==> src/rtl/cpu_pkg.sv <==
// cpu_pkg: shared core constants, the IF/ID pipeline word, and the fetch-address fault check
package cpu_pkg;
  localparam logic [31:0] RESET_PC   = 32'hBFC00000;
  localparam logic [31:0] IMEM_BASE  = 32'hBFC00000;
  localparam logic [31:0] IMEM_BYTES = 32'd4096;
  localparam logic [31:0] NOP_INSTR  = 32'h00000013;
  localparam logic [31:0] IMEM_LAST  = IMEM_BASE + IMEM_BYTES - 32'd4;
  typedef struct packed {
    logic [31:0] instr;
    logic [31:0] pc;
    logic [31:0] pc_plus4;
    logic        valid;
  } if_id_t;
  localparam if_id_t BUBBLE = '{instr: NOP_INSTR, pc: 32'd0, pc_plus4: 32'd0, valid: 1'b0};
  function automatic logic pc_fault(input logic [31:0] pc);
    return (pc[1:0] != 2'b00) || (pc < IMEM_BASE) || (pc > IMEM_LAST);
  endfunction
endpackage

==> src/rtl/fetch_stage_if.sv <==
// fetch_stage_if: fetch bus; master = hazard/EX/ROM side (drives instr_data, stall, flush, pc_src, pc_target), slave = fetch_stage (drives instr_addr and the IF/ID outputs)
interface fetch_stage_if;
  logic [31:0] instr_addr;
  logic [31:0] instr_data;
  logic        stall;
  logic        flush;
  logic        pc_src;
  logic [31:0] pc_target;
  logic [31:0] instr_d;
  logic [31:0] pc_d;
  logic [31:0] pc_plus4_d;
  logic        valid_d;
  logic        fetch_fault;
  modport master (
    output instr_data, stall, flush, pc_src, pc_target,
    input  instr_addr, instr_d, pc_d, pc_plus4_d, valid_d, fetch_fault
  );
  modport slave (
    input  instr_data, stall, flush, pc_src, pc_target,
    output instr_addr, instr_d, pc_d, pc_plus4_d, valid_d, fetch_fault
  );
endinterface

==> src/rtl/if_id_reg.sv <==
// if_id_reg: IF/ID pipeline register; i_clr loads a bubble and beats i_en, i_en loads i_d, o_q is the held word
import cpu_pkg::*;
module if_id_reg (
  input  logic   clk,
  input  logic   i_en,
  input  logic   i_clr,
  input  if_id_t i_d,
  output if_id_t o_q
);
  if_id_t r_q;
  always_ff @(posedge clk) begin
    if (i_clr) r_q <= BUBBLE;
    else if (i_en) r_q <= i_d;
  end
  assign o_q = r_q;
endmodule

==> src/rtl/fetch_stage.sv <==
// fetch_stage: PC register, next-PC mux, fault check and IF/ID capture; clk/rst plain, everything else on fetch_stage_if.slave
import cpu_pkg::*;
module fetch_stage (
  input logic           clk,
  input logic           rst,
  fetch_stage_if.slave  bus
);
  logic [31:0] r_pc;
  logic        r_fault;
  logic [31:0] w_pc_plus4;
  logic [31:0] w_pc_next;
  logic        w_fault_cap;
  if_id_t      w_d;
  if_id_t      w_q;
  assign w_pc_plus4  = r_pc + 32'd4;
  assign w_fault_cap = ~bus.flush & ~bus.stall & pc_fault(r_pc);
  always_comb begin
    w_pc_next = bus.pc_src ? bus.pc_target : bus.stall ? r_pc : w_pc_plus4;
    w_d       = '{instr: bus.instr_data, pc: r_pc, pc_plus4: w_pc_plus4, valid: 1'b1};
  end
  always_ff @(posedge clk) begin
    if (rst) begin
      r_pc    <= RESET_PC;
      r_fault <= 1'b0;
    end else begin
      r_pc    <= w_pc_next;
      r_fault <= r_fault | w_fault_cap;
    end
  end
  if_id_reg u_if_id (
    .clk   (clk),
    .i_en  (~bus.stall),
    .i_clr (rst | bus.flush | w_fault_cap),
    .i_d   (w_d),
    .o_q   (w_q)
  );
  assign bus.instr_addr  = r_pc;
  assign bus.instr_d     = w_q.instr;
  assign bus.pc_d        = w_q.pc;
  assign bus.pc_plus4_d  = w_q.pc_plus4;
  assign bus.valid_d     = w_q.valid;
  assign bus.fetch_fault = r_fault;
endmodule
==> src/flat_wrapper.sv <==
// flat-port wrapper written by rule: the top's interface ports become plain ports
module fetch_stage_flat 
  (clk, rst, bus_instr_data, bus_stall, bus_flush, bus_pc_src, bus_pc_target, bus_instr_addr, bus_instr_d, bus_pc_d, bus_pc_plus4_d, bus_valid_d, bus_fetch_fault);
  fetch_stage_if bus_i ();
  input logic clk;
  input logic rst;
  input wire logic [$bits(bus_i.instr_data)-1:0] bus_instr_data;
  input wire logic [$bits(bus_i.stall)-1:0] bus_stall;
  input wire logic [$bits(bus_i.flush)-1:0] bus_flush;
  input wire logic [$bits(bus_i.pc_src)-1:0] bus_pc_src;
  input wire logic [$bits(bus_i.pc_target)-1:0] bus_pc_target;
  output wire logic [$bits(bus_i.instr_addr)-1:0] bus_instr_addr;
  output wire logic [$bits(bus_i.instr_d)-1:0] bus_instr_d;
  output wire logic [$bits(bus_i.pc_d)-1:0] bus_pc_d;
  output wire logic [$bits(bus_i.pc_plus4_d)-1:0] bus_pc_plus4_d;
  output wire logic [$bits(bus_i.valid_d)-1:0] bus_valid_d;
  output wire logic [$bits(bus_i.fetch_fault)-1:0] bus_fetch_fault;
  assign bus_i.instr_data = bus_instr_data;
  assign bus_i.stall = bus_stall;
  assign bus_i.flush = bus_flush;
  assign bus_i.pc_src = bus_pc_src;
  assign bus_i.pc_target = bus_pc_target;
  assign bus_instr_addr = bus_i.instr_addr;
  assign bus_instr_d = bus_i.instr_d;
  assign bus_pc_d = bus_i.pc_d;
  assign bus_pc_plus4_d = bus_i.pc_plus4_d;
  assign bus_valid_d = bus_i.valid_d;
  assign bus_fetch_fault = bus_i.fetch_fault;
  fetch_stage u_core (.clk(clk), .rst(rst), .bus(bus_i));
endmodule
==> config.mk <==
export PLATFORM = ihp-sg13g2
export DESIGN_NAME = fetch_stage_flat
export DESIGN_NICKNAME = d
export VERILOG_FILES = /design/src/rtl/cpu_pkg.sv /design/src/rtl/fetch_stage_if.sv /design/src/rtl/if_id_reg.sv /design/src/rtl/fetch_stage.sv /design/src/flat_wrapper.sv
export SDC_FILE = /design/constraint.sdc
export NUM_CORES = 1
export LEC_CHECK = 0
export BUFFER_PORTS_ARGS = -buffer_cell sg13g2_buf_2
export CAP_MARGIN = 30
export CORE_MARGIN = 20
export CORE_UTILIZATION = 40
export CTS_BUF_LIST = sg13g2_buf_4 sg13g2_buf_8
export DETAILED_ROUTE_END_ITERATION = 16
export SLEW_MARGIN = 20
export SYNTH_ARGS = -nofsm -noshare
export SYNTH_HDL_FRONTEND = slang
export SYNTH_SLANG_ARGS = --single-unit
==> constraint.sdc <==
create_clock -name clk -period 2.22 [get_ports clk]
set_input_delay 0.111 -clock clk [delete_from_list [all_inputs] [get_ports clk]]
set_output_delay 0.111 -clock clk [all_outputs]
set_load 0.02 [all_outputs]
# ---- Word level (Yosys, flattened, before mapping)
# Index checks and enable logic that the tools add are counted.
dict set report totals {
  register_bits 130
  input_bits 69
  output_inout_bits 130
  elab_cells 22
}
dict set report classes {
  addsub 1
  n_lt_le_gt_ge 2
  n_eq_ne 1
  muxes 2
  bitwise_logic 7
  n_reduce_logical 3
}
# cell count
set op_table {}
lappend op_table {{$mux 32} 2}
lappend op_table {{$add 32x3->32 const B} 1}
lappend op_table {{$gt 32x32->1 const B} 1}
lappend op_table {{$lt 32x32->1 const B} 1}
lappend op_table {{$or 1x1->1} 3}
lappend op_table {{$and 1x1->1} 2}
lappend op_table {{$logic_or 1x1->1} 2}
lappend op_table {{$ne 2x1->1 const B} 1}
lappend op_table {{$not 1->1} 2}
lappend op_table {{$reduce_bool 2->1} 1}

# ---- Longest topological paths before layout
# Gate-level depths: netlist of run 1.
dict set report logic_depth {
  ltp_word 5
  mapped_depth 9
  mapped_depth_nobuf 5
}

# ---- Hierarchy
# A second synthesis of run 1 with hierarchy kept.
dict set report hier_totals {
  cells_unflattened 729
  area_unflattened_um2 12503.0
}
# module instances cells_per_inst area_each_um2 seq_area_each_um2
set modules_own_cells {}
lappend modules_own_cells {if_id_reg 1 418 7985.2 4751.9}
lappend modules_own_cells {fetch_stage 1 311 4517.8 1616.6}

# ---- Worst setup path after synthesis of run 1
# No wires, ideal clock.
dict set report synth_path {
  kind {flip-flop to flip-flop}
  startpoint {register u_core.r_pc[9] (netlist: u_core.bus.instr_addr[9])}
  endpoint {register u_core.r_pc[22] (netlist: u_core.bus.instr_addr[22])}
  setup_ns 0.138
  arrival_time_ns 1.147
  t_required_ns 2.082
  slack_ns 0.935
  stages_incl_launch_ff 9
  n_path_buf 3
  period_less_slack_ns 1.285
  path_cell_list {dfrbpq_1 buf_8 and4_1 buf_8 and4_1 buf_2 nand4_1 or2_1 a221oi_1}
}
dict set report synth_via {
  elab_chain_cells 3
}
# element line
set synth_lines {}
lappend synth_lines {{start, declared} fetch_stage.sv:8} ;# logic [31:0] r_pc;
lappend synth_lines {{start signal, assigned} fetch_stage.sv:26} ;# r_pc <= w_pc_next;
lappend synth_lines {{$add 32x3->32} fetch_stage.sv:15} ;# assign w_pc_plus4 = r_pc + 32'd4;
lappend synth_lines {{$mux 32 (2 in series)} fetch_stage.sv:18} ;# w_pc_next = bus.pc_src ? bus.pc_target : bus.stall ? r_pc : w_pc_plus4;
# No other way between the ends. The select of a mux whose other input is x is not followed.
# A chain may end at the register's enable or synchronous reset.

# ---- Final worst setup path of run 1
dict set report layout_path {
  startpoint {register u_core.r_pc[24] (netlist: u_core.bus.instr_addr[24])}
  endpoint {register u_core.u_if_id.r_q (netlist bit u_core.u_if_id.o_q[80])}
}
dict set report layout_via {
  elab_chain_cells 5
  word_cells_on_any_way 6
  cone_classes {2 x order compare; 2 x bitwise; 2 x reduce/logical}
}
# element line
set layout_lines {}
lappend layout_lines {{$lt 32x32->1} cpu_pkg.sv:16} ;# return (pc[1:0] != 2'b00) || (pc < IMEM_BASE) || (pc > IMEM_LAST);
lappend layout_lines {{$logic_or 1x1->1} cpu_pkg.sv:16}
lappend layout_lines {{$logic_or 1x1->1 *} cpu_pkg.sv:16}
lappend layout_lines {{$and 1x1->1 *} fetch_stage.sv:16} ;# assign w_fault_cap = ~bus.flush & ~bus.stall & pc_fault(r_pc);
lappend layout_lines {{$or 1x1->1 *} fetch_stage.sv:33} ;# .i_clr (rst | bus.flush | w_fault_cap),
lappend layout_lines {{end signal, assigned} if_id_reg.sv:13} ;# else if (i_en) r_q <= i_d;
lappend layout_lines {{end, declared} if_id_reg.sv:10} ;# if_id_t r_q;
# Every way passes the cells marked *; elsewhere a longest branch is shown, timed or not.

==> results of run 1 <==
-- cell usage after synthesis, types with 2 or more instances --
master           instances  area, um2
sg13g2_dfrbpq_1        128       6270
sg13g2_a21oi_1         108        980
sg13g2_nor2_1          104        755
sg13g2_buf_1            73        530
sg13g2_and2_1           57        517
sg13g2_nor3_1           32        290
sg13g2_inv_1            29        158
sg13g2_nand2_1          29        210
sg13g2_xnor2_1          28        406
sg13g2_a221oi_1         20        290
sg13g2_o21ai_1          20        181
sg13g2_nand3_1          14        127
sg13g2_nand4_1          13        142
sg13g2_buf_4            12        174
sg13g2_buf_8            12        283
sg13g2_nand2b_1         10       90.7
sg13g2_and4_1            8        116
sg13g2_nor2b_1           8       72.6
sg13g2_nor4_1            8       87.1
sg13g2_buf_2             7       63.5
sg13g2_xor2_1            5       72.6
sg13g2_and3_1            3       38.1
sg13g2_nand3b_1          3       38.1
sg13g2_a22oi_1           2       21.7
sg13g2_or3_1             2       25.4
sg13g2_or4_1             2       29.0
-- cell type report --
cell class                 instances  area, um2
multi-input combinational        483       4590
inverter                          29        158
fill                            1649      13300
timing repair buffer             317       3100
clock buffer                      49       1160
sequential                       128       6270
tie                              128        929
-- critical path: stages (launching register included) --
cell,delay [ns]
sg13g2_dfrbpq_1,0.26
sg13g2_and4_1,0.23
sg13g2_nand3b_1,0.13
sg13g2_or4_1,0.33
sg13g2_and2_1,0.20
sg13g2_buf_1,0.20
sg13g2_buf_1,0.17
sg13g2_nor2_1,0.08
-- power by group through the flow --
stage / registers (uW) / clock network, uW / logic (uW)
after floorplan: 3250 / 0 / 260
after global placement: 3250 / 0 / 385
after detailed placement: 3250 / 0 / 386
after CTS: 3230 / 2400 / 437
after global routing: 3240 / 2510 / 488
final: 3230 / 2380 / 439
-- how the worst min path moves through the flow --
stage | cells after the start | to | from
2_1_floorplan | 2 | u_core.bus.instr_addr[15]$_SDFFE_PP0P_ | bus_pc_target[15]
3_3_place_gp | 1 | u_core.u_if_id.o_q[63]$_SDFFE_PP0N_ | u_core.u_if_id.o_q[63]$_SDFFE_PP0N_
3_5_place_dp | 1 | u_core.u_if_id.o_q[63]$_SDFFE_PP0N_ | u_core.u_if_id.o_q[63]$_SDFFE_PP0N_
4_1_cts | 3 | u_core.bus.instr_addr[14]$_SDFFE_PP0P_ | bus_pc_target[14]
5_1_grt | 3 | u_core.u_if_id.o_q[88]$_SDFFE_PP0N_ | bus_instr_data[23]
6_report | 3 | u_core.u_if_id.o_q[88]$_SDFFE_PP0N_ | bus_instr_data[23]
-- cells by family after synthesis --
logic type | after synthesis | share of synthesized area, %
other | 1 | 0.0601
AO/OA/AOI/OAI | 151 | 12.3
flip-flops | 128 | 51.9
buffers and inverters | 133 | 10.0
XOR/XNOR | 33 | 3.97
AND/OR/NAND/NOR | 299 | 21.7
-- routing by layer --
| layer | vias to the layer above | global-route usage (%) | part of all wire (%) |
|---|---|---|---|
| Metal1 | 3224 | - | - |
| Metal5 | - | 0 | 0.14 |
| Metal4 | 2 | 0.156 | 2.7 |
| Metal2 | 2600 | 21.2 | 52 |
| Metal3 | 95 | 14.0 | 45 |
-- flip-flops by register name (all words and copies together) (netlist names) --
register and count:
u_core.bus.fetch_fault 1, u_core.bus.instr_addr 32, u_core.u_if_id.o_q 95
-- stage by stage --
step                      utilization (%)  instance area (um2)
after global placement               48.4                14300
final                                55.0                16200
after global routing                 55.0                16200
after CTS                            54.9                16200
after detailed placement             48.4                14300
after floorplan                         -                13000
-- layout by cell type (no fill, tap or decap), types with 2 or more instances in the layout --
cell type and count:
sg13g2_buf_2 202, sg13g2_dfrbpq_1 128, sg13g2_tiehi 128, sg13g2_a21oi_1 108, sg13g2_nor2_1 104, sg13g2_buf_1 67, sg13g2_and2_1 57, sg13g2_buf_8 49
sg13g2_dlygate4sd3_1 48, sg13g2_nor3_1 32, sg13g2_inv_1 29, sg13g2_nand2_1 29, sg13g2_xnor2_1 28, sg13g2_o21ai_1 20, sg13g2_a221oi_1 20, sg13g2_nand3_1 14
sg13g2_nand4_1 13, sg13g2_nand2b_1 10, sg13g2_and4_1 8, sg13g2_nor4_1 8, sg13g2_nor2b_1 8, sg13g2_xor2_1 5, sg13g2_nand3b_1 3, sg13g2_and3_1 3
sg13g2_or4_1 2, sg13g2_a22oi_1 2, sg13g2_or3_1 2
==> impl_metrics.tcl, run 1 <==
set metrics [dict create \
    power.share.switching_pct 17.6 \
    drt_first_iter_violations 330 \
    clkSlewWorstSetupHoldPaths_ns 0.03 \
    worstRegToRegCells 7 \
    critical_path.endpoint_type "flop" \
    p_clk_share_pct 39.3 \
    layout_min_cycle_time_ns 1.73 \
    timing.critical_path.fanout_max 8 \
    dp.cells 1037 \
    drcViolationCount 0 \
    syn-mean-instance-area_um2 16.2 \
    floorplan.die_area_mm2 0.0457 \
    r2r-end "u_core.u_if_id.o_q[80]$_SDFFE_PP0N_" \
    chipHeight_um 214 \
    yosysWarningCount 1 \
    final_max_slew_viol_count 0 \
    leakagePower_uw 0.930 \
    cts.root.buffer_cell "sg13g2_buf_8" \
    antenna_found_initial 0 \
    clk-insertion-delay-late_ns 0.30 \
    final_hold_viol_count 0 \
    grt_max_degree 17 \
    vias_per_cell 5.22 \
    comb_power_share_pct 7.3 \
    route.metal4.wl_um 777 \
    slew_headroom_pct 86.4 \
    beginning_of_the_worst_register_to_register_path "u_core.bus.instr_addr[24]$_SDFFE_PP1P_" \
    p_switching_uw 1060 \
    final.period_utilization_pct 78.1 \
    area_growth_pct 34.2 \
    metal2_length_mm 15.2 \
    route.metal3.wl_mm 13.3 \
    tritoncts_clock_tree "done" \
    clock_tree.htree_level_count 5 \
    final_nets 1205 \
    io-pin-count 199 \
    cts-buffers-inserted 49 \
    num_rows 45 \
    start_kind "flop" \
    layout.cells.non_filler 1134 \
    post_cts_hold_buffer_count 46 \
    totalPowerFinal_uw 6050 \
    required_ns 2.40 \
    top_flip_flop_cell_by_instance_count_after_synthesis "sg13g2_dfrbpq_1" \
    gpl.final_weighted_congestion 0.573 \
    power.ir.vdd_worst_v 0.00584 \
    hold_slack_ns 0.0168 \
    drt-wirelength-per-cell_um 25.9 \
    postLayoutSetupSlackWorst_ns 0.485 \
    tns_ns 0 \
    setup_viol_count_final 0 \
    rsz0062_at_grt "false" \
    detail_route.wirelength_mm 29.3 \
    antenna_cells 0 \
    hold_path.class "input port to flop" \
    tightest_slew_ns 0.341 \
    hpwlAfterDp_mm 23.1 \
    placement.setup.worst_slack_ns 0.454 \
    synth_area_mm2 0.0121 \
    yosys_register_bits 128 \
    internal_power_uw 4990 \
    ctsLongestPathBuffers 3 \
    vias 5921 \
    clock_sinks 128 \
    worstPathArrival_ns 1.91 \
    drive_above_1_share_pct 22.6 \
    violations "max-fanout violations" \
    power.share.sequential_pct 53.4 \
    postRouteAntennaNets 0 \
    timing.setup.critical_path_class "flop to flop" \
    outcome "finished with violations" \
    groute.usage.overall_pct 8.66 \
    detailedRoute.firstPassIterationCount 4 \
    synth.yosys.seq_area_share_pct 51.9 \
    overflow 0 \
    endpoint "u_core.u_if_id.o_q[80]$_SDFFE_PP0N_" \
    ctsResizeCount 0 \
    cap_viol_max_count 0 \
    initial_core_util_pct 41.0 \
    core_region_area_mm2 0.0295 \
    cellPowerDensity_mw_per_mm2 373 \
    post-cts-setup-buffer-count 0 \
    crit_start "u_core.bus.instr_addr[24]$_SDFFE_PP1P_" \
    pins_over_their_fanout_limit 1 \
    first_global_vias 6248 \
    reg2reg_setup_slack_ns 0.49 \
    tapcell.inserted 0 \
    grt_pass1_wl_mm 44.1 \
    die_w_um 214 \
    synthesis.instances 745 \
    place.port_buffers 198 \
    clock_skew_ns 0.00794 \
    maxClockFrequency_ghz 0.576 \
    synth_cell_type_count 34 \
]
No activity file was read; power rests on OpenSTA's default activity.
==> run 2: changes to the inputs <==
Clock period 2.22 ns to 1.6 ns, I/O delays scaled along.
==> impl_metrics.tcl, run 2 (same netlist as run 1, synthesis figures left out) <==
set metrics [dict create \
    outcome "finished with violations" \
    violations "max-fanout violations" \
    drt_first_iter_violations 285 \
    num_rows 45 \
    tapcell.inserted 0 \
    cap_viol_max_count 0 \
    first_global_vias 6473 \
    floorplan.die_area_mm2 0.0457 \
    hold_slack_ns 0.0240 \
    io-pin-count 199 \
    cellPowerDensity_mw_per_mm2 506 \
    antenna_found_initial 0 \
    required_ns 1.78 \
    detail_route.wirelength_mm 30.2 \
    rsz0062_at_grt "false" \
    worstPathCellList "nand3_1 -> nand3b_1 -> or4_1 -> and2_1 -> buf_1 -> buf_1 -> nand2b_1" \
    postRouteAntennaNets 0 \
    clock_skew_ns 0.00738 \
    tns_ns 0 \
    vias_per_cell 5.14 \
    clock_tree.htree_level_count 5 \
    setup_viol_count_final 0 \
    vias 6025 \
    maximum_cell_stage_delay_along_the_critical_path_ns 0.24 \
    drt-wirelength-per-cell_um 25.8 \
    worstPathArrival_ns 1.65 \
    final_max_slew_viol_count 0 \
    initial_core_util_pct 41.0 \
    holdPathStages 3 \
    leading_cell_type_in_the_layout_fill_and_taps_excluded "sg13g2_buf_2" \
    hold_path.class "input port to flop" \
    crit_path_frequent_cell "sg13g2_buf_1" \
    tritoncts_clock_tree "done" \
    clock_sinks 128 \
    final_hold_viol_count 0 \
    layout_min_cycle_time_ns 1.47 \
    critical_path.endpoint_type "flop" \
    max_reg_flops 95 \
    fillerInstances 1648 \
    maxClockFrequency_ghz 0.679 \
    clkSlewWorstSetupHoldPaths_ns 0.02 \
    ctsLongestPathBuffers 3 \
    gpl.final_weighted_congestion 0.571 \
    tightest_slew_ns 0.250 \
    drive_above_1_share_pct 22.8 \
    slew_headroom_pct 90.0 \
    grt_pass1_wl_mm 45.1 \
    crit_slowest_cell "sg13g2_or4_1" \
    detailedRoute.firstPassIterationCount 4 \
    leakagePower_uw 0.904 \
    core_region_area_mm2 0.0295 \
    final_nets 1244 \
    area_growth_pct 37.7 \
    place.port_buffers 198 \
    cts.root.buffer_cell "sg13g2_buf_8" \
    antenna_cells 0 \
    hpwlAfterDp_mm 24.1 \
    cts-buffers-inserted 49 \
    start_kind "flop" \
    groute.usage.overall_pct 8.90 \
    timing.setup.critical_path_class "flop to flop" \
    clk-insertion-delay-late_ns 0.30 \
    layout_common_cells "sg13g2_buf_2, sg13g2_dfrbpq_1, sg13g2_tiehi" \
    die_w_um 214 \
    ctsResizeCount 0 \
    chipHeight_um 214 \
    power.ir.vdd_worst_v 0.0203 \
    overflow 0 \
    grt_max_degree 17 \
    pins_over_their_fanout_limit 1 \
    timing.critical_path.fanout_max 8 \
    post-cts-setup-buffer-count 0 \
    worstRegToRegCells 7 \
    drcViolationCount 0 \
    final.period_utilization_pct 92.1 \
]
[run 2: changes by cell type in the layout (fill, tap and decap cells not counted), sizes merged]
cell / delta
buf: +29
dlygate4sd3: +10
[run 2: cell type report]
| cell class | instances | area (um2) | area share (%) |
|---|---|---|---|
| clock buffer | 49 | 1160 | 6.95 |
| inverter | 29 | 158 | 0.949 |
| multi-input combinational | 483 | 4590 | 27.6 |
| sequential | 128 | 6270 | 37.7 |
| tie | 128 | 929 | 5.59 |
| timing repair buffer | 356 | 3530 | 21.2 |
[run 2: through the flow]
step	cell area (um2)	instances	worst slack [ns]	utilization, %	power (uW)
2_1_floorplan	13000	872	0.315	-	4870
3_3_place_gp	14500	1066	0.188	49.3	5070
3_5_place_dp	14500	1066	0.133	49.3	5080
4_1_cts	16600	1171	0.131	56.3	8460
5_1_grt	16600	1173	0.00497	56.4	8700
6_report	16600	1173	0.126	56.4	8420
[run 2: power breakdown]
part / total, uW / internal [uW] / switching [uW]
clock network: 3290 / 2230 / 1050
registers: 4470 / 4420 / 55.1
logic: 662 / 294 / 367
[run 2: final timing paths]
path / start / to / slack, ns
worst min-delay path: bus_pc_target[13] / u_core.bus.instr_addr[13]$_SDFFE_PP0P_ / 0.02
worst max register to register: u_core.bus.instr_addr[28]$_SDFFE_PP1P_ / u_core.u_if_id.o_q[69]$_SDFFE_PP1N_ / 0.13
worst max-delay path: u_core.bus.instr_addr[28]$_SDFFE_PP1P_ / u_core.u_if_id.o_q[69]$_SDFFE_PP1N_ / 0.13
worst min register to register: u_core.u_if_id.o_q[63]$_SDFFE_PP0N_ / u_core.u_if_id.o_q[63]$_SDFFE_PP0N_ / 0.29
[run 2: critical path: cells and delay by family, from the launching register on]
family / cells / cell delay [ns]
buffers and inverters: 2 / 0.31
AND/OR/NAND/NOR: 5 / 0.80
flip-flops: 1 / 0.23
[run 2: repair_timing]
item / in CTS / in global routing
hold buffers: 56 / 2
setup endpoints to repair: 0 / 1
hold endpoints to repair: 55 / 2
[run 2: routing by layer]
metal	vias to the layer above	share of wire, %	wire length [um]	global-route usage [%]
Metal1	3298	-	-	-
Metal2	2616	52	15600	21.3
Metal4	0	2.4	737	0.244
Metal5	-	0	0	0
Metal3	111	46	13900	14.7
==> run 3: changes to the inputs <==
Settings changed: SKIP_LAST_GASP set to 1, SYNTH_HIERARCHICAL set to 1.
==> impl_metrics.tcl, run 3 <==
set metrics [dict create \
    vias_per_cell 5.19 \
    antenna_found_initial 0 \
    start_kind "flop" \
    clk-insertion-delay-late_ns 0.30 \
    timing.critical_path.max_delay_family "simple AND/OR/NAND/NOR gates" \
    synthTopCellsByCount "sg13g2_dfrbpq_1, sg13g2_nand2_1, sg13g2_a21oi_1, sg13g2_nand2b_1, sg13g2_xnor2_1" \
    slew_headroom_pct 84.5 \
    clock_skew_ns 0.00506 \
    core_region_area_mm2 0.0307 \
    detailedRoute.firstPassIterationCount 4 \
    synthTopCellsByArea "sg13g2_dfrbpq_1, sg13g2_a21oi_1, sg13g2_nand2b_1, sg13g2_nand2_1, sg13g2_xnor2_1" \
    worstPathCellList "or4_1 -> nor4_1 -> a21oi_1 -> or3_2 -> buf_4 -> buf_1 -> a21oi_1" \
    chipHeight_um 217 \
    route.metal3.wl_mm 14.3 \
    hold_slack_ns 0.0304 \
    io-pin-count 199 \
    grt_max_degree 17 \
    comb_power_share_pct 8.3 \
    yosysWarningCount 5 \
    cap_viol_max_count 0 \
    pins_over_their_fanout_limit 1 \
    grt_pass1_wl_mm 46.0 \
    area_growth_pct 39.2 \
    fillerInstances 1708 \
    metal2_length_mm 15.4 \
    crit_path_frequent_cell "sg13g2_a21oi_1" \
    syn-mean-instance-area_um2 17.2 \
    worstRegToRegCells 7 \
    layout.cells.non_filler 1222 \
    maxClockFrequency_ghz 0.674 \
    cts-buffers-inserted 49 \
    floorplan.die_area_mm2 0.0470 \
    initial_core_util_pct 40.7 \
    required_ns 1.77 \
    ctsLongestPathBuffers 3 \
    critical_path_buf_inv_count 2 \
    final.period_utilization_pct 92.8 \
    drive_above_1_share_pct 25.0 \
    hpwlAfterDp_mm 24.1 \
    setup_viol_count_final 0 \
    antenna_cells 0 \
    synthDominantCellAreaShare_pct 50.9 \
    place.port_buffers 198 \
    num_rows 46 \
    first_global_vias 6717 \
    critical_path.endpoint_type "flop" \
    number_of_cells_on_the_critical_path 7 \
    tns_ns 0 \
    leakagePower_uw 0.942 \
    synth.yosys.seq_area_share_pct 50.9 \
    overflow 0 \
    post-cts-setup-buffer-count 0 \
    leading_cell_type_in_the_layout_fill_and_taps_excluded "sg13g2_buf_2" \
    drt-wirelength-per-cell_um 25.0 \
    synth_cell_type_count 37 \
    clkSlewWorstSetupHoldPaths_ns 0.03 \
    p_clk_share_pct 38.6 \
    gpl.final_weighted_congestion 0.596 \
    synthDominantAreaCellType "sg13g2_dfrbpq_1" \
    max_reg_flops 97 \
    power.ir.vdd_worst_v 0.00968 \
    detail_route.wirelength_mm 30.5 \
    final_max_slew_viol_count 0 \
    vias 6346 \
    timing.critical_path.fanout_max 8 \
    synth_area_mm2 0.0125 \
    synthMostInstantiatedCell "sg13g2_dfrbpq_1" \
    final_hold_viol_count 0 \
    maximum_cell_stage_delay_along_the_critical_path_ns 0.24 \
    layout_common_cells "sg13g2_buf_2, sg13g2_tiehi, sg13g2_dfrbpq_1" \
    clock_tree.htree_level_count 5 \
    die_w_um 217 \
    tritoncts_clock_tree "done" \
    dp.cells 1109 \
    yosys_register_bits 130 \
    drt_first_iter_violations 276 \
    postLayoutSetupSlackWorst_ns 0.116 \
    tightest_slew_ns 0.388 \
    groute.usage.overall_pct 8.59 \
    synthesis.instances 729 \
    route.metal4.wl_um 759 \
    cts.root.buffer_cell "sg13g2_buf_8" \
    violations "max-fanout violations" \
    placement.setup.worst_slack_ns 0.0933 \
    crit_slowest_cell "sg13g2_dfrbpq_1" \
    rsz0062_at_grt "false" \
    top_flip_flop_cell_by_instance_count_after_synthesis "sg13g2_dfrbpq_1" \
    outcome "finished with violations" \
    layout_min_cycle_time_ns 1.48 \
    power.share.switching_pct 17.3 \
    cellPowerDensity_mw_per_mm2 489 \
    clock_sinks 130 \
    drcViolationCount 0 \
    final_nets 1291 \
    holdPathStages 3 \
    p_switching_uw 1470 \
    internal_power_uw 7050 \
    hold_path.class "input port to flop" \
    tapcell.inserted 0 \
    worstPathArrival_ns 1.65 \
    power.share.sequential_pct 53.1 \
    timing.setup.critical_path_class "flop to flop" \
    postRouteAntennaNets 0 \
]
==> run 3: cell count changes after synthesis, sizes merged, moves of 17 or more <==
| cell | previous run | this run |
|---|---|---|
| a21oi | 108 | 125 |
| a221oi | 20 | 2 |
| and2 | 57 | 6 |
| buf | 104 | 56 |
| inv | 29 | 7 |
| nand2 | 30 | 130 |
| nand2b | 11 | 99 |
| nor2 | 104 | 21 |
==> run 3: logic make-up after synthesis <==
kind of cell	count (synthesis)	share of synthesized area, %
and+or+nand+nor	342	24.5
buffers and inverters	63	7.07
other	2	0.116
xor gates and xnor gates	50	5.80
DFF	130	50.9
AOI/OAI and AO/OA	138	11.0
muxes	4	0.580
==> run 3: worst register-to-register path, delay by kind of cell, from the launching register on <==
| kind | cells | stage delay, ns |
|---|---|---|
| AO/OA/AOI/OAI | 2 | 0.22 |
| buffers and inverters | 2 | 0.27 |
| flip-flops | 1 | 0.24 |
| AND/OR/NAND/NOR | 3 | 0.61 |
==> run 3: metal layers <==
| metal | vias to the layer above | part of all wire (%) | track usage [%] |
|---|---|---|---|
| Metal2 | 2851 | 51 | 20.6 |
| Metal1 | 3405 | - | - |
| Metal3 | 90 | 47 | 14.3 |
| Metal4 | 0 | 2.5 | 0.0561 |
| Metal5 | - | 0 | 0 |
==> run 3: final cells by class <==
class	instances	area [um2]	area share, %
clock buffers	49	1160	6.64
tie cells	131	951	5.46
flip-flops and latches	130	6370	36.6
clock inverters	2	10.9	0.0625
multi-input cells	534	5250	30.2
repair buffers	369	3630	20.8
inverters	7	45.4	0.261
==> run 3: repair_timing <==
action,CTS,global route
endpoints found under the hold margin,58,2
setup endpoints to repair,0,12
gates resized for setup,0,5
hold buffers,60,2
==> run 3: power by group through the flow <==
stage	logic (uW)	clock network (uW)	registers, uW
after global routing	775	3520	4530
after global placement	611	0	4550
after CTS	703	3340	4520
after floorplan	351	0	4610
after detailed placement	613	0	4550
final	708	3290	4520
==> run 3: per-stage QoR <==
step | utilization (%) | area, um2 | power, uW
2_1_floorplan | - | 13400 | 4960
3_3_place_gp | 49.5 | 15200 | 5160
3_5_place_dp | 49.5 | 15200 | 5170
4_1_cts | 56.5 | 17400 | 8570
5_1_grt | 56.7 | 17400 | 8820
6_report | 56.7 | 17400 | 8520
==> run 3: path summary, 6_finish.rpt <==
kind | to | slack [ns] | from
max | u_core/u_if_id/o_q[37]$_SDFFE_PP0P_ | 0.12 | u_core/bus.instr_addr[1]$_SDFFE_PP0P_
min | u_core/u_if_id/o_q[65]$_SDFFE_PP1P_ | 0.03 | bus_instr_data[0]
max reg2reg | u_core/u_if_id/o_q[37]$_SDFFE_PP0P_ | 0.12 | u_core/bus.instr_addr[1]$_SDFFE_PP0P_
min reg2reg | u_core/bus.fetch_fault$_SDFF_PP0_ | 0.29 | u_core/bus.fetch_fault$_SDFF_PP0_
